**src/rtl/wb_port_arbiter_if.sv**
```systemverilog
// Bundle of the WB-stage, long-latency result and register-file write port
// signals shared between the environment (master) and the arbiter (slave).
interface wb_port_arbiter_if;
  logic        wb_we;
  logic [4:0]  wb_rd;
  logic [31:0] wb_data;
  logic        ll_valid;
  logic [4:0]  ll_rd;
  logic [31:0] ll_data;
  logic        ll_ready;
  logic        rf_we;
  logic [4:0]  rf_waddr;
  logic [31:0] rf_wdata;
  logic        pipe_stall;
  logic        pend_valid;
  logic [4:0]  pend_rd;

  modport master (
    output wb_we, wb_rd, wb_data, ll_valid, ll_rd, ll_data,
    input  ll_ready, rf_we, rf_waddr, rf_wdata, pipe_stall, pend_valid, pend_rd
  );

  modport slave (
    input  wb_we, wb_rd, wb_data, ll_valid, ll_rd, ll_data,
    output ll_ready, rf_we, rf_waddr, rf_wdata, pipe_stall, pend_valid, pend_rd
  );
endinterface

```
**src/rtl/wb_port_arbiter.sv**
```systemverilog
// Register-file write port arbiter: writeback stage has priority, long-latency
// results wait in a one-entry buffer and are drained by a forced stall on starvation.
module wb_port_arbiter #(
  parameter int unsigned STARVE_LIMIT = 4
) (
  input  logic               clk,
  input  logic               reset,
  wb_port_arbiter_if.slave   io_bus
);

  typedef enum logic [1:0] {
    S_IDLE  = 2'd0,
    S_PEND  = 2'd1,
    S_FORCE = 2'd2
  } state_t;

  localparam logic [3:0] LP_LIMIT = 4'(STARVE_LIMIT);

  state_t      r_state;
  logic        r_buf_valid;
  logic [4:0]  r_buf_rd;
  logic [31:0] r_buf_data;
  logic [3:0]  r_cnt;
  logic        r_pipe_stall;

  logic        w_wb_req;
  logic        w_hs;
  logic        w_ll_live;
  logic [3:0]  w_cnt_inc;
  logic        w_rf_we;
  logic [4:0]  w_rf_waddr;
  logic [31:0] w_rf_wdata;

  // Writes to x0 are treated as no request; an rd-0 long-latency result is accepted and dropped.
  assign w_wb_req  = io_bus.wb_we && (io_bus.wb_rd != 5'd0);
  assign w_hs      = io_bus.ll_valid && !r_buf_valid;
  assign w_ll_live = w_hs && (io_bus.ll_rd != 5'd0);
  assign w_cnt_inc = r_cnt + 4'd1;

  // Write-port mux driven from the current state and inputs.
  always_comb begin
    w_rf_we    = 1'b0;
    w_rf_waddr = 5'd0;
    w_rf_wdata = 32'd0;
    case (r_state)
      S_IDLE: begin
        if (w_wb_req) begin
          w_rf_we    = 1'b1;
          w_rf_waddr = io_bus.wb_rd;
          w_rf_wdata = io_bus.wb_data;
        end else if (w_ll_live) begin
          w_rf_we    = 1'b1;
          w_rf_waddr = io_bus.ll_rd;
          w_rf_wdata = io_bus.ll_data;
        end else begin
          w_rf_we    = 1'b0;
          w_rf_waddr = 5'd0;
          w_rf_wdata = 32'd0;
        end
      end
      S_PEND: begin
        if (w_wb_req) begin
          w_rf_we    = 1'b1;
          w_rf_waddr = io_bus.wb_rd;
          w_rf_wdata = io_bus.wb_data;
        end else begin
          w_rf_we    = 1'b1;
          w_rf_waddr = r_buf_rd;
          w_rf_wdata = r_buf_data;
        end
      end
      S_FORCE: begin
        // WB request is ignored here; the stalled pipeline re-presents it.
        w_rf_we    = 1'b1;
        w_rf_waddr = r_buf_rd;
        w_rf_wdata = r_buf_data;
      end
      default: begin
        w_rf_we    = 1'b0;
        w_rf_waddr = 5'd0;
        w_rf_wdata = 32'd0;
      end
    endcase
  end

  // Arbitration FSM, holding buffer and starvation counter.
  always_ff @(posedge clk) begin
    if (reset) begin
      r_state      <= S_IDLE;
      r_buf_valid  <= 1'b0;
      r_buf_rd     <= 5'd0;
      r_buf_data   <= 32'd0;
      r_cnt        <= 4'd0;
      r_pipe_stall <= 1'b0;
    end else begin
      case (r_state)
        S_IDLE: begin
          r_pipe_stall <= 1'b0;
          // Same-rd WB write is younger, so the long-latency result is simply dropped.
          if (w_ll_live && w_wb_req && (io_bus.ll_rd != io_bus.wb_rd)) begin
            r_buf_valid <= 1'b1;
            r_buf_rd    <= io_bus.ll_rd;
            r_buf_data  <= io_bus.ll_data;
            r_cnt       <= 4'd0;
            r_state     <= S_PEND;
          end else begin
            r_state <= S_IDLE;
          end
        end
        S_PEND: begin
          if (!w_wb_req || (io_bus.wb_rd == r_buf_rd)) begin
            r_buf_valid  <= 1'b0;
            r_buf_rd     <= 5'd0;
            r_buf_data   <= 32'd0;
            r_cnt        <= 4'd0;
            r_pipe_stall <= 1'b0;
            r_state      <= S_IDLE;
          end else begin
            r_cnt <= w_cnt_inc;
            if (w_cnt_inc == LP_LIMIT) begin
              r_pipe_stall <= 1'b1;
              r_state      <= S_FORCE;
            end else begin
              r_pipe_stall <= 1'b0;
              r_state      <= S_PEND;
            end
          end
        end
        S_FORCE: begin
          r_buf_valid  <= 1'b0;
          r_buf_rd     <= 5'd0;
          r_buf_data   <= 32'd0;
          r_cnt        <= 4'd0;
          r_pipe_stall <= 1'b0;
          r_state      <= S_IDLE;
        end
        default: begin
          r_buf_valid  <= 1'b0;
          r_buf_rd     <= 5'd0;
          r_buf_data   <= 32'd0;
          r_cnt        <= 4'd0;
          r_pipe_stall <= 1'b0;
          r_state      <= S_IDLE;
        end
      endcase
    end
  end

  assign io_bus.ll_ready   = !r_buf_valid;
  assign io_bus.rf_we      = w_rf_we;
  assign io_bus.rf_waddr   = w_rf_waddr;
  assign io_bus.rf_wdata   = w_rf_wdata;
  assign io_bus.pipe_stall = r_pipe_stall;
  assign io_bus.pend_valid = r_buf_valid;
  assign io_bus.pend_rd    = r_buf_rd;

endmodule

```
**src/flat_wrapper.sv**
```systemverilog
// flat-port wrapper written by rule: the top's interface ports become plain ports
module wb_port_arbiter_flat 
#(
  parameter int unsigned STARVE_LIMIT = 4
)
  (clk, reset, io_bus_wb_we, io_bus_wb_rd, io_bus_wb_data, io_bus_ll_valid, io_bus_ll_rd, io_bus_ll_data, io_bus_ll_ready, io_bus_rf_we, io_bus_rf_waddr, io_bus_rf_wdata, io_bus_pipe_stall, io_bus_pend_valid, io_bus_pend_rd);
  wb_port_arbiter_if io_bus_i ();
  input  logic clk;
  input  logic reset;
  input wire logic [$bits(io_bus_i.wb_we)-1:0] io_bus_wb_we;
  input wire logic [$bits(io_bus_i.wb_rd)-1:0] io_bus_wb_rd;
  input wire logic [$bits(io_bus_i.wb_data)-1:0] io_bus_wb_data;
  input wire logic [$bits(io_bus_i.ll_valid)-1:0] io_bus_ll_valid;
  input wire logic [$bits(io_bus_i.ll_rd)-1:0] io_bus_ll_rd;
  input wire logic [$bits(io_bus_i.ll_data)-1:0] io_bus_ll_data;
  output wire logic [$bits(io_bus_i.ll_ready)-1:0] io_bus_ll_ready;
  output wire logic [$bits(io_bus_i.rf_we)-1:0] io_bus_rf_we;
  output wire logic [$bits(io_bus_i.rf_waddr)-1:0] io_bus_rf_waddr;
  output wire logic [$bits(io_bus_i.rf_wdata)-1:0] io_bus_rf_wdata;
  output wire logic [$bits(io_bus_i.pipe_stall)-1:0] io_bus_pipe_stall;
  output wire logic [$bits(io_bus_i.pend_valid)-1:0] io_bus_pend_valid;
  output wire logic [$bits(io_bus_i.pend_rd)-1:0] io_bus_pend_rd;
  assign io_bus_i.wb_we = io_bus_wb_we;
  assign io_bus_i.wb_rd = io_bus_wb_rd;
  assign io_bus_i.wb_data = io_bus_wb_data;
  assign io_bus_i.ll_valid = io_bus_ll_valid;
  assign io_bus_i.ll_rd = io_bus_ll_rd;
  assign io_bus_i.ll_data = io_bus_ll_data;
  assign io_bus_ll_ready = io_bus_i.ll_ready;
  assign io_bus_rf_we = io_bus_i.rf_we;
  assign io_bus_rf_waddr = io_bus_i.rf_waddr;
  assign io_bus_rf_wdata = io_bus_i.rf_wdata;
  assign io_bus_pipe_stall = io_bus_i.pipe_stall;
  assign io_bus_pend_valid = io_bus_i.pend_valid;
  assign io_bus_pend_rd = io_bus_i.pend_rd;
  wb_port_arbiter #(.STARVE_LIMIT(STARVE_LIMIT)) u_core (.clk(clk), .reset(reset), .io_bus(io_bus_i));
endmodule
```
**config.mk**
```make
export PLATFORM = asap7
export DESIGN_NAME = wb_port_arbiter_flat
export DESIGN_NICKNAME = d
export VERILOG_FILES = /design/src/rtl/wb_port_arbiter_if.sv /design/src/rtl/wb_port_arbiter.sv /design/src/flat_wrapper.sv
export SDC_FILE = /design/constraint.sdc
export NUM_CORES = 1
export LEC_CHECK = 0
export ABC_AREA = 1
export BUFFER_PORTS_ARGS = -buffer_cell BUFx2_ASAP7_75t_R
export CORE_ASPECT_RATIO = 1.1
export CORE_MARGIN = 1.2
export CORE_UTILIZATION = 35
export CORNER = WC
export CTS_CLUSTER_SIZE = 40
export DETAILED_ROUTE_END_ITERATION = 6
export PLACE_DENSITY = 0.58
export SETUP_SLACK_MARGIN = 2.0
export SYNTH_ARGS = -nofsm -noshare
export SYNTH_HDL_FRONTEND = slang
export SYNTH_SLANG_ARGS = --single-unit
export TNS_END_PERCENT = 10
```
**constraint.sdc**
```tcl
# times in ps, capacitances in fF
create_clock -name clk -period 470 [get_ports clk]
set_input_delay 47 -clock clk [delete_from_list [all_inputs] [get_ports clk]]
set_output_delay 47 -clock clk [all_outputs]
set_load 0.5 [all_outputs]
```
# [Yosys cells after proc, flatten, opt, wreduce, memory -nomap -nowiden]
# Cells that the tools add are included.
[word_totals] register_bits=45 input_bits=78 out_inout_bits=46 wordCells=57
[op_classes] add_sub_neg=1 eq_ne=7 muxes=28 bitwise=1 reduce_logical=14
[ops] cell="two-way mux 32 bit" count=5
[ops] cell="one-hot mux 32 bit (3 select lines)" count=1
[ops] cell="one-hot mux 32 bit (2 select lines)" count=1
[ops] cell="two-way mux 5 bit" count=5
[ops] cell="one-hot mux 5 bit (3 select lines)" count=1
[ops] cell="one-hot mux 5 bit (2 select lines)" count=1
[ops] cell="nonzero test 5 bit" count=2
[ops] cell="two-way mux 4 bit" count=2
[ops] cell="one-hot mux 4 bit (2 select lines)" count=1
[ops] cell="two-way mux 1 bit" count=6
[ops] cell="== test 5 bit" count=1
[ops] cell="logical AND 1 bit" count=5
[ops] cell="inequality test 5 bit" count=1
[ops] cell="adder 4 x 1 -> 4 bit (second input constant)" count=1
[ops] cell="== test 4 x 3 -> 1 bit (second input constant)" count=1
[ops] cell="two-way mux 2 bit" count=2
[ops] cell="inequality test 2 x 1 -> 1 bit (second input constant)" count=2
[ops] cell="one-hot mux 1 bit (2 select lines)" count=2
[ops] cell="one-hot mux 2 bit (2 select lines)" count=1
[ops] cell="OR reduction 3 bit" count=1
[ops] cell="== test 2 x 1 -> 1 bit (second input constant)" count=1
[ops] cell="== test 2 bit (second input constant)" count=1
[ops] cell="zero test 1 bit" count=2
[ops] cell="zero test 2 bit" count=1
[ops] cell="other kinds (4)" count=4

# [Logic depth before layout (Yosys ltp)]
# Gate-level depths: netlist of the first run.
[depth] ltp_word=7 depth_mapped=9

# [Worst setup path after synthesis of the first run]
# OpenSTA, ideal clock, no wires.
[synth_timing] path_kind="reg2reg" startpoint="reg u_core.r_buf_valid, in the netlist u_core.io_bus.pend_valid" endpoint="reg u_core.r_buf_data[10]" setup_time_ps=29.9 arrival_time_ps=348.8 required_time_ps=440.1 setup_slack_ps=91.4 stages_incl_launch_ff=10 cell_sequence="DFFHQNx1 AND2x4 INVx1 AOI21x1 NAND2x1 AOI211x1 BUFx5 BUFx6f NAND2x1 AOI21x1"
[synth_between] elab_chain_len=7
[synth_lines] element="start: declaration" line_no="wb_port_arbiter.sv:20" text="logic r_buf_valid;"
[synth_lines] element="start signal: assignment" line_no="wb_port_arbiter.sv:90" text="r_buf_valid <= 1'b0;"
[synth_lines] element="start signal: assignment" line_no="wb_port_arbiter.sv:101" text="r_buf_valid <= 1'b1;"
[synth_lines] element="start signal: assignment" line_no="wb_port_arbiter.sv:112" text="r_buf_valid <= 1'b0;"
[synth_lines] element="zero test 1 bit" line_no="wb_port_arbiter.sv:36" text="assign w_hs = io_bus.ll_valid && !r_buf_valid;"
[synth_lines] element="logical AND 1 bit" line_no="wb_port_arbiter.sv:36"
[synth_lines] element="logical AND 1 bit" line_no="wb_port_arbiter.sv:37" text="assign w_ll_live = w_hs && (io_bus.ll_rd != 5'd0);"
[synth_lines] element="logical AND 1 bit (2 in series)" line_no="wb_port_arbiter.sv:100" text="if (w_ll_live && w_wb_req && (io_bus.ll_rd != io_bus.wb_rd)) begin"
[synth_lines] element="inequality test 2 x 1 -> 1 bit (no line)"
[synth_lines] element="AND reduction 2 bit (no line)"
[synth_lines] element="end signal: assignment" line_no="wb_port_arbiter.sv:103" text="r_buf_data <= io_bus.ll_data;"
[synth_lines] element="end: declaration" line_no="wb_port_arbiter.sv:22" text="logic [31:0] r_buf_data;"
# No other way between the ends.
# A chain may end at the register's enable or synchronous reset.

# [Worst setup path in the final report of the first run]
[layout_timing] startpoint="reg u_core.r_buf_valid, in the netlist u_core.io_bus.pend_valid" endpoint="out io_bus_rf_wdata[22]"
[layout_between] elab_chain_len=6
[layout_lines] element="zero test 1 bit" line_no="wb_port_arbiter.sv:36"
[layout_lines] element="logical AND 1 bit" line_no="wb_port_arbiter.sv:36"
[layout_lines] element="logical AND 1 bit" line_no="wb_port_arbiter.sv:37"
[layout_lines] element="two-way mux 32 bit" line_no="wb_port_arbiter.sv:51" text="end else if (w_ll_live) begin"
[layout_lines] element="two-way mux 32 bit" line_no="wb_port_arbiter.sv:47" text="if (w_wb_req) begin"
[layout_lines] element="one-hot mux 32 bit (3 select lines)" line_no="wb_port_arbiter.sv:45" text="case (r_state)"
[layout_lines] element="end: declaration" line_no="flat_wrapper.sv:19" text="output wire logic [$bits(io_bus_i.rf_wdata)-1:0] io_bus_rf_wdata;"
# No other way between the ends.

==> impl_results.html, run 1 <==
<table>
<tr><th>Metric</th><th>Value</th></tr>
<tr><th colspan="2">Synthesis</th></tr>
<tr><td>Compound-Gate Fraction of Synth Area</td><td>0.293</td></tr>
<tr><td>Main combinational cell family by area after synthesis</td><td>simple AND/OR/NAND/NOR gates</td></tr>
<tr><td>Xor/xnor share of the synthesized area</td><td>0.0316</td></tr>
<tr><td>Post-synthesis net count</td><td>654</td></tr>
<tr><td>Portion of the post-synthesis area used by sequential elements</td><td>0.199</td></tr>
<tr><td>Post-synthesis instance total</td><td>576</td></tr>
<tr><td>Post-synthesis simple-gate area fraction</td><td>0.377</td></tr>
<tr><td>Yosys reg bits</td><td>45</td></tr>
<tr><td>Average cell area after synthesis</td><td>0.114 um^2</td></tr>
<tr><td>YS warnings</td><td>1</td></tr>
<tr><td>Adder-Cell Fraction of Synth Area</td><td>0</td></tr>
<tr><td>Yosys cell types</td><td>27</td></tr>
<tr><td>Mapped Area</td><td>65.9 um^2</td></tr>
<tr><th colspan="2">CTS</th></tr>
<tr><td>Root Buffer Master</td><td>BUFx4</td></tr>
<tr><td>Total CTS buffers</td><td>5</td></tr>
<tr><td>Max Buffers Root-to-Sink</td><td>2</td></tr>
<tr><td>Clock network latency to the later pin of the worst-skew pair</td><td>86 ps</td></tr>
<tr><td>Number of sinks handled by clock tree synthesis</td><td>45</td></tr>
<tr><td>Clock tree from TritonCTS</td><td>done</td></tr>
<tr><td>Clock-pin transition on the worst setup and hold timing paths</td><td>40 ps</td></tr>
<tr><td>Depth of the CTS H-tree</td><td>2</td></tr>
<tr><th colspan="2">Critical path</th></tr>
<tr><td>Required arrival time at the worst endpoint</td><td>423 ps</td></tr>
<tr><td>Most frequent cell on the critical path</td><td>BUFx3</td></tr>
<tr><td>Largest fanout on the critical path</td><td>5</td></tr>
<tr><td>Data arrival at the endpoint of the critical path</td><td>432 ps</td></tr>
<tr><td>Critical Path Source Type</td><td>flip-flop</td></tr>
<tr><td>Crit Path Category</td><td>flip-flop to output port</td></tr>
<tr><td>CP peak stage delay</td><td>92 ps</td></tr>
<tr><td>Category of the worst setup path capture point</td><td>output port</td></tr>
<tr><td>Slowest CP cell</td><td>DFFHQNx1</td></tr>
<tr><td>List of cells traversed by the critical path</td><td>AND2x4 -&gt; INVx2 -&gt; AOI21x1 -&gt; BUFx3 -&gt; BUFx6f -&gt; AND3x1 -&gt; OAI21x1 -&gt; NAND3x1 -&gt; BUFx3</td></tr>
<tr><th colspan="2">Global route</th></tr>
<tr><td>Remaining global-route overflow</td><td>0</td></tr>
<tr><td>Wire length of the first global-routing pass</td><td>2680 um</td></tr>
<tr><td>M4 layer usage reported by global route</td><td>0.0187</td></tr>
<tr><td>Layer with the highest usage</td><td>M2</td></tr>
<tr><td>Aggregate global-route resource usage</td><td>0.0790</td></tr>
<tr><td>Via count of the first global-routing pass</td><td>5385</td></tr>
<tr><td>M3 global-route usage</td><td>0.163</td></tr>
<tr><td>Routing usage on M2</td><td>0.177</td></tr>
<tr><td>Pin count of the biggest net entering global routing</td><td>34</td></tr>
<tr><th colspan="2">Timing</th></tr>
<tr><td>Post-route fraction of the period consumed by the critical path</td><td>1.02</td></tr>
<tr><td>RSZ-0062 raised after global routing</td><td>true</td></tr>
<tr><td>Max_slew headroom</td><td>0.436</td></tr>
<tr><td>Slack of the critical path</td><td>-9.39 ps</td></tr>
<tr><td>Worst slew pin tran</td><td>180 ps</td></tr>
<tr><td>Final setup viols</td><td>29</td></tr>
<tr><td>Final period demand of the worst path</td><td>479 ps</td></tr>
<tr><td>Hold slack</td><td>2.07 ps</td></tr>
<tr><td>Max Clock Skew</td><td>7.41 ps</td></tr>
<tr><td>FMAX</td><td>2090 MHz</td></tr>
<tr><td>Final number of hold-violating endpoints</td><td>0</td></tr>
<tr><td>Total count of max-transition violations in the final report</td><td>0</td></tr>
<tr><th colspan="2">Layout</th></tr>
<tr><td>Area taken by flip-flops and latches</td><td>13.1 um^2</td></tr>
<tr><td>Fin nets</td><td>804</td></tr>
<tr><td>Summed area of non-filler cells in the final layout</td><td>81.0 um^2</td></tr>
<tr><td>Fin util</td><td>0.444</td></tr>
<tr><td>Fraction of final layout cells with drive strength greater than 1</td><td>0.352</td></tr>
<tr><td>Filler cells</td><td>1033</td></tr>
<tr><td>Number of diodes</td><td>0</td></tr>
<tr><td>Multi-input gate area in the final layout</td><td>46.3 um^2</td></tr>
<tr><td>Layout overhead on the synthesized area</td><td>23.0%</td></tr>
<tr><th colspan="2">Outcome</th></tr>
<tr><td>Status</td><td>finished, violations left</td></tr>
<tr><td>Failing checks</td><td>setup timing</td></tr>
<tr><th colspan="2">Placed design</th></tr>
<tr><td>Minimum setup slack after placement</td><td>41.6 ps</td></tr>
<tr><td>Placed Instance Area</td><td>76.2 um^2</td></tr>
<tr><td>Number of port buffers</td><td>123</td></tr>
<tr><td>Routability Congestion</td><td>0.543</td></tr>
<tr><td>DP HPWL</td><td>1270 um</td></tr>
<tr><th colspan="2">Power</th></tr>
<tr><td>Worst VDD drop</td><td>0.00148 V</td></tr>
<tr><td>Power density over the cells</td><td>3210 nW/um^2</td></tr>
<tr><td>Pleak</td><td>928 nW</td></tr>
<tr><th colspan="2">Drt</th></tr>
<tr><td>Post-route antenna net violation count</td><td>0</td></tr>
<tr><td>Starting DRC count in detailed routing</td><td>57</td></tr>
<tr><td>DR vias</td><td>5471</td></tr>
<tr><td>Remaining design rule violation count</td><td>0</td></tr>
<tr><td>Routed via count divided by cell count</td><td>6.58</td></tr>
<tr><td>Wire length per cell</td><td>2.02 um</td></tr>
<tr><td>First-pass iteration count of the detailed router</td><td>3</td></tr>
<tr><td>Wire length reported by the detailed router</td><td>1680 um</td></tr>
<tr><th colspan="2">Hold path</th></tr>
<tr><td>Class of the tightest hold or removal check</td><td>input pin to flip-flop</td></tr>
<tr><th colspan="2">Job</th></tr>
<tr><td>Max-cap check violation count</td><td>0</td></tr>
<tr><th colspan="2">Floorplanning</th></tr>
<tr><td>Number of ports placed on the die boundary</td><td>124</td></tr>
<tr><td>Core footprint</td><td>183 um^2</td></tr>
<tr><td>Die Outline Area</td><td>260 um^2</td></tr>
<tr><td>Initial Utilization</td><td>0.361</td></tr>
<tr><td>Width of the chip</td><td>15.5 um</td></tr>
<tr><td>Placement Rows</td><td>52</td></tr>
<tr><td>Die boundary height</td><td>16.8 um</td></tr>
</table>
power breakdown:
group	switching (mW)	total [mW]	internal, mW
clock network	0.0318	0.0553	0.0235
logic	0.0575	0.107	0.0483
registers	0.00379	0.0986	0.0947
total	0.0931	0.261	0.166
registers in the layout (all words and copies together) (netlist names):
register	count
u_core.r_buf_data	32
u_core.io_bus.pend_rd	5
u_core.r_cnt	4
u_core.r_state	2
u_core.io_bus.pend_valid	1
u_core.io_bus.pipe_stall	1
final timing paths:
path | cells past startpoint | endpoint | slack [ps] | start
worst max register to register | 10 | u_core.io_bus.pend_valid | 34 | u_core.io_bus.pend_valid
worst max-delay path | 9 | io_bus_rf_wdata[22] | -9 | u_core.io_bus.pend_valid
worst min register to register | 3 | u_core.r_buf_data[22] | 97 | u_core.r_buf_data[22]
worst min-delay path | 3 | u_core.r_buf_data[26] | 2 | io_bus_ll_data[26]
final cells by class:
type / count / share of cell area
repair buffers: 189 / 0.188
multi-input cells: 430 / 0.572
inverters: 55 / 0.0306
clock buffers: 6 / 0.00882
flip-flops and latches: 45 / 0.162
well taps: 104 / 0.0374
clock inverters: 2 / 0.00180
cells in the final DEF (no fill, tap or decap):
cell      Yosys  final
BUFx2        24    151
OAI21x1     109    109
NAND2x1      54     54
INVx1        53     51
AOI21x1      47     47
NOR2x1       46     46
DFFHQNx1     45     44
AND3x1       39     39
AND2x2       38     37
NAND3x1      35     35
OR3x1        33     33
BUFx3        12     23
XOR2x2       11     11
BUFx6f        4      7
AO21x1        6      6
BUFx4         1      5
NOR3x1        3      3
INVx2         1      3
INVx3         1      3
AOI22x1       3      3
BUFx4f        1      3
BUFx5         4      3
AND2x4        1      2
XNOR2x2       2      2
BUFx10        0      2
NOR2x2        1      1
OR2x2         1      1
AOI211x1      1      1
BUFx12f       0      1
DFFHQNx2      0      1
metal layers:
metal,vias up,part of all wire,routed length (um)
M1,2206,-,-
M4,59,0.071,119
M6,0,0,0
M2,2963,0.41,686
M5,2,0.043,72
M3,241,0.48,800
M7,-,0,0
critical path: cells and delay by family (launching register included):
kind	cells	cell delay, ps
buf+inv	4	107
simple gates	3	105
flops	1	92
compound gates	2	43
synthesized netlist by cell type:
master | instances | area, um^2
AND2x2 | 38 | 3.32
AND2x4 | 1 | 0.146
AND3x1 | 39 | 3.41
AO21x1 | 6 | 0.525
AOI211x1 | 1 | 0.175
AOI21x1 | 47 | 5.48
AOI22x1 | 3 | 0.437
BUFx2 | 24 | 1.75
BUFx3 | 12 | 1.05
BUFx4 | 1 | 0.102
BUFx4f | 1 | 0.117
BUFx5 | 4 | 0.467
BUFx6f | 4 | 0.583
DFFHQNx1 | 45 | 13.1
INVx1 | 53 | 2.32
INVx2 | 1 | 0.0583
INVx3 | 1 | 0.0729
NAND2x1 | 54 | 4.72
NAND3x1 | 35 | 5.61
NOR2x1 | 46 | 4.02
NOR2x2 | 1 | 0.146
NOR3x1 | 3 | 0.481
OAI21x1 | 109 | 12.7
OR2x2 | 1 | 0.0875
OR3x1 | 33 | 2.89
XNOR2x2 | 2 | 0.321
XOR2x2 | 11 | 1.76
timing repair:
action / CTS / global route
pin swaps: 5 / 4
gates cloned: 3 / 0
hold buffers: 31 / 0
gates resized for setup: 34 / 6
endpoints found under the hold margin: 31 / 0
endpoints found under the setup margin: 38 / 37
setup buffers: 6 / 1
kinds of logic (layout without fill, tap and decap cells):
logic type	count (synthesis)	in the layout
compound gates	166	166
xor+xnor	13	13
flops	45	45
buf+inv	101	252
simple gates	251	251
per-stage QoR:
step	setup TNS, ps	cells	total power [mW]
after floorplan	0	576	0.172
after global placement	0	782	0.200
after detailed placement	0	782	0.201
after CTS	-160	830	0.261
after global routing	-693	831	0.270
final	-106	831	0.261
(Power assumes the default switching activity.)
==> run 2, diff against run 1 <==
ABC_AREA = default   (was 1)
BUFFER_PORTS_ARGS = default   (was -buffer_cell BUFx2_ASAP7_75t_R)
DONT_BUFFER_PORTS = 1   (was default)
PLACE_DENSITY = 0.52   (was 0.58)
==> run 2 against run 1 <==
Compared with the run above: the run now ends clean; non-clock buffer count down 92; global-route usage increased by 0.25 points; sequential share of layout area increased by 9.9 points.
==> impl_results.html, run 2 <==
<table>
<tr><th>Metric</th><th>Value</th></tr>
<tr><th colspan="2">Synthesis</th></tr>
<tr><td>Main combinational cell family by area after synthesis</td><td>compound AO/OA/AOI/OAI gates (was simple AND/OR/NAND/NOR gates)</td></tr>
<tr><td>Adder-Cell Fraction of Synth Area</td><td>0 (unchanged)</td></tr>
<tr><td>Post-synthesis net count</td><td>400 (was 654)</td></tr>
<tr><td>Post-synthesis simple-gate area fraction</td><td>0.119 (was 0.377)</td></tr>
<tr><td>Commonest register cell after synthesis</td><td>DFFHQNx1 (unchanged)</td></tr>
<tr><td>Asr flop ratio synth</td><td>0 (unchanged)</td></tr>
<tr><td>Compound-Gate Fraction of Synth Area</td><td>0.413 (was 0.293)</td></tr>
<tr><td>Mapped Area</td><td>42.5 um^2 (was 65.9 um^2)</td></tr>
<tr><td>Yosys top cell area share</td><td>0.309 (was 0.199)</td></tr>
<tr><td>YS warnings</td><td>1 (unchanged)</td></tr>
<tr><td>Most common cell in the synthesized netlist</td><td>AO21x1 (was OAI21x1)</td></tr>
<tr><td>Ranking of synthesized cells by area</td><td>DFFHQNx1, AO222x2, AO22x2, AO21x1, AND3x1 (was DFFHQNx1, OAI21x1, NAND3x1, AOI21x1, NAND2x1)</td></tr>
<tr><td>Yosys cell types</td><td>28 (was 27)</td></tr>
<tr><td>Yosys reg bits</td><td>45 (unchanged)</td></tr>
<tr><td>Portion of the post-synthesis area used by sequential elements</td><td>0.309 (was 0.199)</td></tr>
<tr><td>Post-synthesis instance total</td><td>322 (was 576)</td></tr>
<tr><td>Xor/xnor share of the synthesized area</td><td>0.0453 (was 0.0316)</td></tr>
<tr><td>Average cell area after synthesis</td><td>0.132 um^2 (was 0.114 um^2)</td></tr>
<tr><td>Top cell type by total area after synthesis</td><td>DFFHQNx1 (unchanged)</td></tr>
<tr><td>Top post-synthesis cells by count</td><td>AO21x1, DFFHQNx1, INVx1 (was OAI21x1, NAND2x1, INVx1, AOI21x1, NOR2x1)</td></tr>
<tr><th colspan="2">Timing</th></tr>
<tr><td>Max_slew headroom</td><td>0.550 (was 0.436)</td></tr>
<tr><td>Total count of max-transition violations in the final report</td><td>0 (unchanged)</td></tr>
<tr><td>Post-route fraction of the period consumed by the critical path</td><td>0.971 (was 1.02)</td></tr>
<tr><td>RSZ-0062 raised after global routing</td><td>true (unchanged)</td></tr>
<tr><td>FMAX</td><td>2190 MHz (was 2090 MHz)</td></tr>
<tr><td>Final setup viols</td><td>0 (was 29)</td></tr>
<tr><td>Worst slew pin tran</td><td>144 ps (was 180 ps)</td></tr>
<tr><td>Max Clock Skew</td><td>5.45 ps (was 7.41 ps)</td></tr>
<tr><td>Final number of hold-violating endpoints</td><td>0 (unchanged)</td></tr>
<tr><td>Hold slack</td><td>10.5 ps (was 2.07 ps)</td></tr>
<tr><td>Final period demand of the worst path</td><td>456 ps (was 479 ps)</td></tr>
<tr><th colspan="2">Drt</th></tr>
<tr><td>Remaining design rule violation count</td><td>0 (unchanged)</td></tr>
<tr><td>Starting DRC count in detailed routing</td><td>92 (was 57)</td></tr>
<tr><td>Wire length reported by the detailed router</td><td>1230 um (was 1680 um)</td></tr>
<tr><td>First-pass iteration count of the detailed router</td><td>3 (unchanged)</td></tr>
<tr><td>Post-route antenna net violation count</td><td>0 (unchanged)</td></tr>
<tr><td>DR vias</td><td>3727 (was 5471)</td></tr>
<tr><td>Routed via count divided by cell count</td><td>7.76 (was 6.58)</td></tr>
<tr><td>Wire length per cell</td><td>2.57 um (was 2.02 um)</td></tr>
<tr><th colspan="2">Floorplanning</th></tr>
<tr><td>Placement Rows</td><td>42 (was 52)</td></tr>
<tr><td>Initial Utilization</td><td>0.359 (was 0.361)</td></tr>
<tr><td>Core footprint</td><td>118 um^2 (was 183 um^2)</td></tr>
<tr><td>Die boundary height</td><td>14.0 um (was 16.8 um)</td></tr>
<tr><td>Die Outline Area</td><td>180 um^2 (was 260 um^2)</td></tr>
<tr><td>Number of ports placed on the die boundary</td><td>124 (unchanged)</td></tr>
<tr><td>Width of the chip</td><td>12.9 um (was 15.5 um)</td></tr>
<tr><th colspan="2">Power</th></tr>
<tr><td>Power after layout</td><td>0.208 mW (was 0.261 mW)</td></tr>
<tr><td>Power density over the cells</td><td>4140 nW/um^2 (was 3210 nW/um^2)</td></tr>
<tr><td>Pleak</td><td>580 nW (was 928 nW)</td></tr>
<tr><td>Worst VDD drop</td><td>0.00192 V (was 0.00148 V)</td></tr>
<tr><th colspan="2">Critical path</th></tr>
<tr><td>Flop2flop setup slack</td><td>43 ps (was 34 ps)</td></tr>
<tr><td>Capturing instance or port of the critical path</td><td>io_bus_rf_wdata[30] (was io_bus_rf_wdata[22])</td></tr>
<tr><td>CP peak stage delay</td><td>95 ps (was 92 ps)</td></tr>
<tr><td>Worst flop-to-flop path endpoint</td><td>u_core.r_buf_data[23] (was u_core.io_bus.pend_valid)</td></tr>
<tr><td>Data arrival at the endpoint of the critical path</td><td>409 ps (was 432 ps)</td></tr>
<tr><td>Cell type group with the largest total delay on the critical path</td><td>simple AND/OR/NAND/NOR gates (was buffers and inverters)</td></tr>
<tr><td>Count of cell instances traversed by the critical path</td><td>4 (was 9)</td></tr>
<tr><td>Required arrival time at the worst endpoint</td><td>423 ps (about the same)</td></tr>
<tr><td>Cell depth of the worst flop-to-flop path</td><td>7 (was 10)</td></tr>
<tr><td>Largest fanout on the critical path</td><td>28 (was 5)</td></tr>
<tr><td>List of cells traversed by the critical path</td><td>AND2x2 -&gt; BUFx3 -&gt; AND3x2 -&gt; AO222x2 (was AND2x4 -&gt; INVx2 -&gt; AOI21x1 -&gt; BUFx3 -&gt; BUFx6f -&gt; AND3x1 -&gt; OAI21x1 -&gt; NAND3x1 -&gt; BUFx3)</td></tr>
<tr><td>Startpoint of the worst-slack reg-to-reg timing path</td><td>u_core.io_bus.pend_rd[1] (was u_core.io_bus.pend_valid)</td></tr>
<tr><td>Crit Path Category</td><td>flip-flop to output port (unchanged)</td></tr>
<tr><td>Slowest CP cell</td><td>DFFHQNx1 (unchanged)</td></tr>
<tr><td>Critical Path Source Type</td><td>flip-flop (unchanged)</td></tr>
<tr><td>Number of buffer and inverter stages on the critical path</td><td>1 (was 4)</td></tr>
<tr><td>Critical Path Start</td><td>u_core.r_state[1] (was u_core.io_bus.pend_valid)</td></tr>
<tr><td>Category of the worst setup path capture point</td><td>output port (unchanged)</td></tr>
<tr><th colspan="2">Global route</th></tr>
<tr><td>Remaining global-route overflow</td><td>0 (unchanged)</td></tr>
<tr><td>Pin count of the biggest net entering global routing</td><td>33 (was 34)</td></tr>
<tr><td>Via count of the first global-routing pass</td><td>3506 (was 5385)</td></tr>
<tr><td>Aggregate global-route resource usage</td><td>0.0815 (was 0.0790)</td></tr>
<tr><td>Wire length of the first global-routing pass</td><td>1850 um (was 2680 um)</td></tr>
<tr><th colspan="2">Job</th></tr>
<tr><td>Max-cap check violation count</td><td>0 (unchanged)</td></tr>
<tr><th colspan="2">Layout</th></tr>
<tr><td>Fin cells</td><td>480 (was 831)</td></tr>
<tr><td>Fraction of final layout cells with drive strength greater than 1</td><td>0.482 (was 0.352)</td></tr>
<tr><td>Fin nets</td><td>474 (was 804)</td></tr>
<tr><td>Register containing the most flip-flops in the final layout</td><td>u_core.r_buf_data (unchanged)</td></tr>
<tr><td>Fin util</td><td>0.425 (was 0.444)</td></tr>
<tr><td>Most used cells in the layout excluding fill and tap cells</td><td>BUFx2, AO21x1, DFFHQNx1, INVx1 (was BUFx2, OAI21x1, NAND2x1, INVx1, AOI21x1)</td></tr>
<tr><td>Summed area of non-filler cells in the final layout</td><td>50.2 um^2 (was 81.0 um^2)</td></tr>
<tr><td>Flip-flop count of the largest register after layout</td><td>32 (unchanged)</td></tr>
<tr><td>Number of diodes</td><td>0 (unchanged)</td></tr>
<tr><td>Layout overhead on the synthesized area</td><td>18.1% (was 23.0%)</td></tr>
<tr><td>Most common library cell in the layout ignoring fill and taps</td><td>BUFx2 (unchanged)</td></tr>
<tr><th colspan="2">CTS</th></tr>
<tr><td>Total CTS buffers</td><td>5 (unchanged)</td></tr>
<tr><td>Clock-pin transition on the worst setup and hold timing paths</td><td>38 ps (was 40 ps)</td></tr>
<tr><td>Depth of the CTS H-tree</td><td>2 (unchanged)</td></tr>
<tr><td>Clock network latency to the later pin of the worst-skew pair</td><td>83 ps (was 86 ps)</td></tr>
<tr><td>Clock tree from TritonCTS</td><td>done (unchanged)</td></tr>
<tr><td>Max Buffers Root-to-Sink</td><td>2 (unchanged)</td></tr>
<tr><td>Number of sinks handled by clock tree synthesis</td><td>45 (unchanged)</td></tr>
<tr><td>Root Buffer Master</td><td>BUFx4 (unchanged)</td></tr>
<tr><th colspan="2">Placed design</th></tr>
<tr><td>Number of port buffers</td><td>0 (was 123)</td></tr>
<tr><td>Count of placed standard cells including taps</td><td>392 (was 782)</td></tr>
<tr><td>Routability Congestion</td><td>0.513 (was 0.543)</td></tr>
<tr><td>DP HPWL</td><td>818 um (was 1270 um)</td></tr>
<tr><td>Placed Instance Area</td><td>43.3 um^2 (was 76.2 um^2)</td></tr>
<tr><th colspan="2">Outcome</th></tr>
<tr><td>Status</td><td>completed (was finished, violations left)</td></tr>
<tr><th colspan="2">Hold path</th></tr>
<tr><td>Class of the tightest hold or removal check</td><td>input pin to flip-flop (unchanged)</td></tr>
</table>
## run 2: how the worst min path moves through the flow
stage | start | to | slack [ps] | depth (start not counted)
final | reset | u_core.r_cnt[1] | 11 | 3
after detailed placement | io_bus_ll_data[31] | u_core.r_buf_data[31] | 58 | 1
after global placement | io_bus_ll_data[8] | u_core.r_buf_data[8] | 58 | 1
after floorplan | io_bus_ll_rd[0] | u_core.io_bus.pend_rd[0] | 58 | 1
after global routing | reset | u_core.r_cnt[1] | 7 | 3
after CTS | reset | u_core.r_cnt[1] | 8 | 2
## run 2: through the flow
| stage | TNS [ps] | setup WS [ps] |
|---|---|---|
| 2_1_floorplan | 0 | 73.2 |
| 3_3_place_gp | 0 | 14.3 |
| 3_5_place_dp | 0 | 12.5 |
| 4_1_cts | 0 | 1.60 |
| 5_1_grt | -29.1 | -4.80 |
| 6_report | 0 | 13.7 |
## run 2: repair_timing
action | in CTS | in global routing
setup buffers | 2 | 2
gates resized for setup | 3 | 2
endpoints found under the setup margin | 37 | 38
hold buffers | 76 | 1
hold endpoints to repair | 42 | 1
pin swaps | 0 | 1
cloned | 0 | 0
## run 2: cells by family after synthesis
logic type	after synthesis
simple gates	55
xor+xnor	12
compound gates	138
flops	45
buf+inv	72
## run 2: report_power, final
part           leakage, nW  internal, mW  switching, mW
Clock                 13.6        0.0228         0.0285
Combinational          449        0.0339         0.0245
Sequential             117        0.0956        0.00171
Total                  580         0.152         0.0547
## run 2: final cells by class
type | count | area (um^2)
tap | 84 | 2.45
sequential | 45 | 13.1
clock buffer | 6 | 0.714
multi-input combinational | 205 | 24.6
clock inverter | 1 | 0.0729
fill | 597 | 68.0
timing repair buffer | 97 | 7.38
inverter | 42 | 1.84
## run 2: worst min-delay path, cell delays in order
cell and delay, ps:
BUFx2 22, OAI21x1 22, AND3x1 26
## run 2: metal layers
layer / wire length, um / global-route usage
M2: 451 / 0.185
M3: 550 / 0.155
M4: 152 / 0.0297
M5: 76 / 0.0293
M6: 0 / 0
M7: 0 / 0
==> run 3, diff against run 2 <==
REMOVE_ABC_BUFFERS = 1   (was default)
==> run 3 against run 2 <==
Compared with the run above: total power shrank 1.3%; die area is the same; critical path depth is the same; clock-buffer cell count grew 1; global-route usage shrank 0.053 points; design area shrank 1.0%; critical path type unchanged; largest power group unchanged; clock power shrank 1%; critical endpoint is now io_bus_rf_wdata[8]; worst setup slack lost 0.59 ps; sequential share of layout area grew 0.27 points; sequential cell count is the same.
==> impl_results.html, run 3 (synthesis results as in run 2) <==
<table>
<tr><th>Metric</th><th>Value</th></tr>
<tr><th colspan="2">Timing</th></tr>
<tr><td>Hold slack</td><td>13.8 ps (was 10.5 ps)</td></tr>
<tr><td>RSZ-0062 raised after global routing</td><td>false (was true)</td></tr>
<tr><td>Final number of hold-violating endpoints</td><td>0 (unchanged)</td></tr>
<tr><td>Total count of max-transition violations in the final report</td><td>0 (unchanged)</td></tr>
<tr><td>Slack of the critical path</td><td>13.1 ps (was 13.7 ps)</td></tr>
<tr><td>Worst slew pin tran</td><td>108 ps (was 144 ps)</td></tr>
<tr><td>Max_slew headroom</td><td>0.662 (was 0.550)</td></tr>
<tr><td>Max Clock Skew</td><td>6.60 ps (was 5.45 ps)</td></tr>
<tr><td>Final setup viols</td><td>0 (unchanged)</td></tr>
<tr><td>Post-route fraction of the period consumed by the critical path</td><td>0.972 (was 0.971)</td></tr>
<tr><td>FMAX</td><td>2190 MHz (about the same)</td></tr>
<tr><td>Final period demand of the worst path</td><td>457 ps (was 456 ps)</td></tr>
<tr><th colspan="2">CTS</th></tr>
<tr><td>Root Buffer Master</td><td>BUFx4 (unchanged)</td></tr>
<tr><td>Clock network latency to the later pin of the worst-skew pair</td><td>84 ps (was 83 ps)</td></tr>
<tr><td>Clock tree from TritonCTS</td><td>done (unchanged)</td></tr>
<tr><td>Total CTS buffers</td><td>5 (unchanged)</td></tr>
<tr><td>Depth of the CTS H-tree</td><td>2 (unchanged)</td></tr>
<tr><td>Clock-pin transition on the worst setup and hold timing paths</td><td>42 ps (was 38 ps)</td></tr>
<tr><td>Number of sinks handled by clock tree synthesis</td><td>45 (unchanged)</td></tr>
<tr><td>Max Buffers Root-to-Sink</td><td>2 (unchanged)</td></tr>
<tr><th colspan="2">Layout</th></tr>
<tr><td>Register containing the most flip-flops in the final layout</td><td>u_core.r_buf_data (unchanged)</td></tr>
<tr><td>Multi-input gate area in the final layout</td><td>24.6 um^2 (about the same)</td></tr>
<tr><td>Flip-flop count of the largest register after layout</td><td>32 (unchanged)</td></tr>
<tr><td>Fin nets</td><td>470 (was 474)</td></tr>
<tr><td>Number of diodes</td><td>0 (unchanged)</td></tr>
<tr><td>Summed area of non-filler cells in the final layout</td><td>49.7 um^2 (was 50.2 um^2)</td></tr>
<tr><td>Fraction of final layout cells with drive strength greater than 1</td><td>0.476 (was 0.482)</td></tr>
<tr><td>Most common library cell in the layout ignoring fill and taps</td><td>BUFx2 (unchanged)</td></tr>
<tr><td>Fin cells</td><td>477 (was 480)</td></tr>
<tr><td>Filler cells</td><td>653 (was 597)</td></tr>
<tr><td>Most used cells in the layout excluding fill and tap cells</td><td>BUFx2, AO21x1, DFFHQNx1, INVx1 (unchanged)</td></tr>
<tr><td>Area taken by flip-flops and latches</td><td>13.1 um^2 (unchanged)</td></tr>
<tr><td>Layout overhead on the synthesized area</td><td>16.9% (was 18.1%)</td></tr>
<tr><th colspan="2">Critical path</th></tr>
<tr><td>Count of cell instances traversed by the critical path</td><td>4 (unchanged)</td></tr>
<tr><td>Slowest CP cell</td><td>DFFHQNx1 (unchanged)</td></tr>
<tr><td>Critical Path Source Type</td><td>flip-flop (unchanged)</td></tr>
<tr><td>Data arrival at the endpoint of the critical path</td><td>410 ps (was 409 ps)</td></tr>
<tr><td>Crit Path Category</td><td>flip-flop to output port (unchanged)</td></tr>
<tr><td>List of cells traversed by the critical path</td><td>AND3x1 -&gt; AND2x4 -&gt; AO32x1 -&gt; AO22x1 (was AND2x2 -&gt; BUFx3 -&gt; AND3x2 -&gt; AO222x2)</td></tr>
<tr><td>Number of buffer and inverter stages on the critical path</td><td>0 (was 1)</td></tr>
<tr><td>Required arrival time at the worst endpoint</td><td>423 ps (about the same)</td></tr>
<tr><td>Category of the worst setup path capture point</td><td>output port (unchanged)</td></tr>
<tr><td>Cell type group with the largest total delay on the critical path</td><td>simple AND/OR/NAND/NOR gates (unchanged)</td></tr>
<tr><td>Cell depth of the worst flop-to-flop path</td><td>7 (unchanged)</td></tr>
<tr><td>Largest fanout on the critical path</td><td>25 (was 28)</td></tr>
<tr><td>CP peak stage delay</td><td>106 ps (was 95 ps)</td></tr>
<tr><th colspan="2">Placed design</th></tr>
<tr><td>Minimum setup slack after placement</td><td>26.2 ps (was 12.5 ps)</td></tr>
<tr><td>Number of port buffers</td><td>0 (unchanged)</td></tr>
<tr><td>Count of placed standard cells including taps</td><td>389 (was 392)</td></tr>
<tr><td>Routability Congestion</td><td>0.530 (was 0.513)</td></tr>
<tr><td>Placed Instance Area</td><td>42.9 um^2 (was 43.3 um^2)</td></tr>
<tr><td>DP HPWL</td><td>819 um (was 818 um)</td></tr>
<tr><th colspan="2">Drt</th></tr>
<tr><td>Wire length reported by the detailed router</td><td>1240 um (was 1230 um)</td></tr>
<tr><td>First-pass iteration count of the detailed router</td><td>4 (was 3)</td></tr>
<tr><td>DR vias</td><td>3695 (was 3727)</td></tr>
<tr><td>Remaining design rule violation count</td><td>0 (unchanged)</td></tr>
<tr><td>Starting DRC count in detailed routing</td><td>86 (was 92)</td></tr>
<tr><td>Post-route antenna net violation count</td><td>0 (unchanged)</td></tr>
<tr><td>Wire length per cell</td><td>2.60 um (was 2.57 um)</td></tr>
<tr><td>Routed via count divided by cell count</td><td>7.75 (was 7.76)</td></tr>
<tr><th colspan="2">Power</th></tr>
<tr><td>Power after layout</td><td>0.205 mW (was 0.208 mW)</td></tr>
<tr><td>Worst VDD drop</td><td>0.00159 V (was 0.00192 V)</td></tr>
<tr><td>Power density over the cells</td><td>4130 nW/um^2 (was 4140 nW/um^2)</td></tr>
<tr><td>Pleak</td><td>590 nW (was 580 nW)</td></tr>
<tr><th colspan="2">Floorplanning</th></tr>
<tr><td>Width of the chip</td><td>12.9 um (unchanged)</td></tr>
<tr><td>Initial Utilization</td><td>0.359 (unchanged)</td></tr>
<tr><td>Number of ports placed on the die boundary</td><td>124 (unchanged)</td></tr>
<tr><td>Core footprint</td><td>118 um^2 (unchanged)</td></tr>
<tr><td>Die Outline Area</td><td>180 um^2 (unchanged)</td></tr>
<tr><td>Placement Rows</td><td>42 (unchanged)</td></tr>
<tr><td>Die boundary height</td><td>14.0 um (unchanged)</td></tr>
<tr><th colspan="2">Global route</th></tr>
<tr><td>Wire length of the first global-routing pass</td><td>1840 um (was 1850 um)</td></tr>
<tr><td>Aggregate global-route resource usage</td><td>0.0810 (was 0.0815)</td></tr>
<tr><td>Via count of the first global-routing pass</td><td>3439 (was 3506)</td></tr>
<tr><td>Pin count of the biggest net entering global routing</td><td>33 (unchanged)</td></tr>
<tr><td>Remaining global-route overflow</td><td>0 (unchanged)</td></tr>
<tr><th colspan="2">Outcome</th></tr>
<tr><td>Status</td><td>completed (unchanged)</td></tr>
<tr><th colspan="2">Hold path</th></tr>
<tr><td>Hold Path Stages</td><td>3 (unchanged)</td></tr>
<tr><td>Class of the tightest hold or removal check</td><td>input pin to flip-flop (unchanged)</td></tr>
<tr><th colspan="2">Job</th></tr>
<tr><td>Max-cap check violation count</td><td>0 (unchanged)</td></tr>
</table>
==> run 3: cell count changes in the layout (fill, tap and decap cells not counted), sizes merged <==
cell	delta
BUF	-3
==> run 3: worst paths after layout <==
path | from | to | slack, ps
setup / recovery | u_core.io_bus.pend_valid | io_bus_rf_wdata[8] | 13
hold / removal | io_bus_ll_data[26] | u_core.r_buf_data[26] | 14
setup reg to reg | u_core.io_bus.pend_rd[1] | u_core.r_buf_data[17] | 20
hold reg to reg | u_core.r_cnt[2] | u_core.r_cnt[2] | 89
==> run 3: stage by stage <==
stage	util	setup TNS (ps)
after detailed placement	0.363	0
after CTS	0.419	0
after floorplan	-	-6781
final	0.420	0
after global routing	0.420	0
after global placement	0.363	0
==> run 3: repair_timing <==
item,4_1_cts,5_1_grt
setup buffers,3,1
hold endpoints to repair,42,0
hold buffers,76,0
endpoints found under the setup margin,33,24
resized for setup,3,2
==> run 3: report_power, final <==
group	internal, mW	switching, mW
combinational	0.0324	0.0240
sequential	0.0955	0.00185
clock	0.0204	0.0302
total	0.148	0.0560
==> run 3: worst register-to-register path: stages, from the launching register on <==
cell and delay (ps):
DFFHQNx1 91, XOR2x2 48, AND5x1 38, OR4x2 84, OAI21x1 29, BUFx2 65, AO22x2 55, BUFx2 26
==> run 3: final cells by class <==
| type | instances | area share |
|---|---|---|
| tap | 84 | 0.0493 |
| inverter | 42 | 0.0370 |
| multi-input combinational | 205 | 0.495 |
| timing repair buffer | 93 | 0.139 |
| clock inverter | 1 | 0.00147 |
| clock buffer | 7 | 0.0141 |
| sequential | 45 | 0.264 |
==> run 3: routing by layer <==
layer	global-route usage	wire (um)
M7	0	0
M2	0.177	451
M4	0.0384	165
M3	0.155	554
M5	0.0259	69
M6	0	0
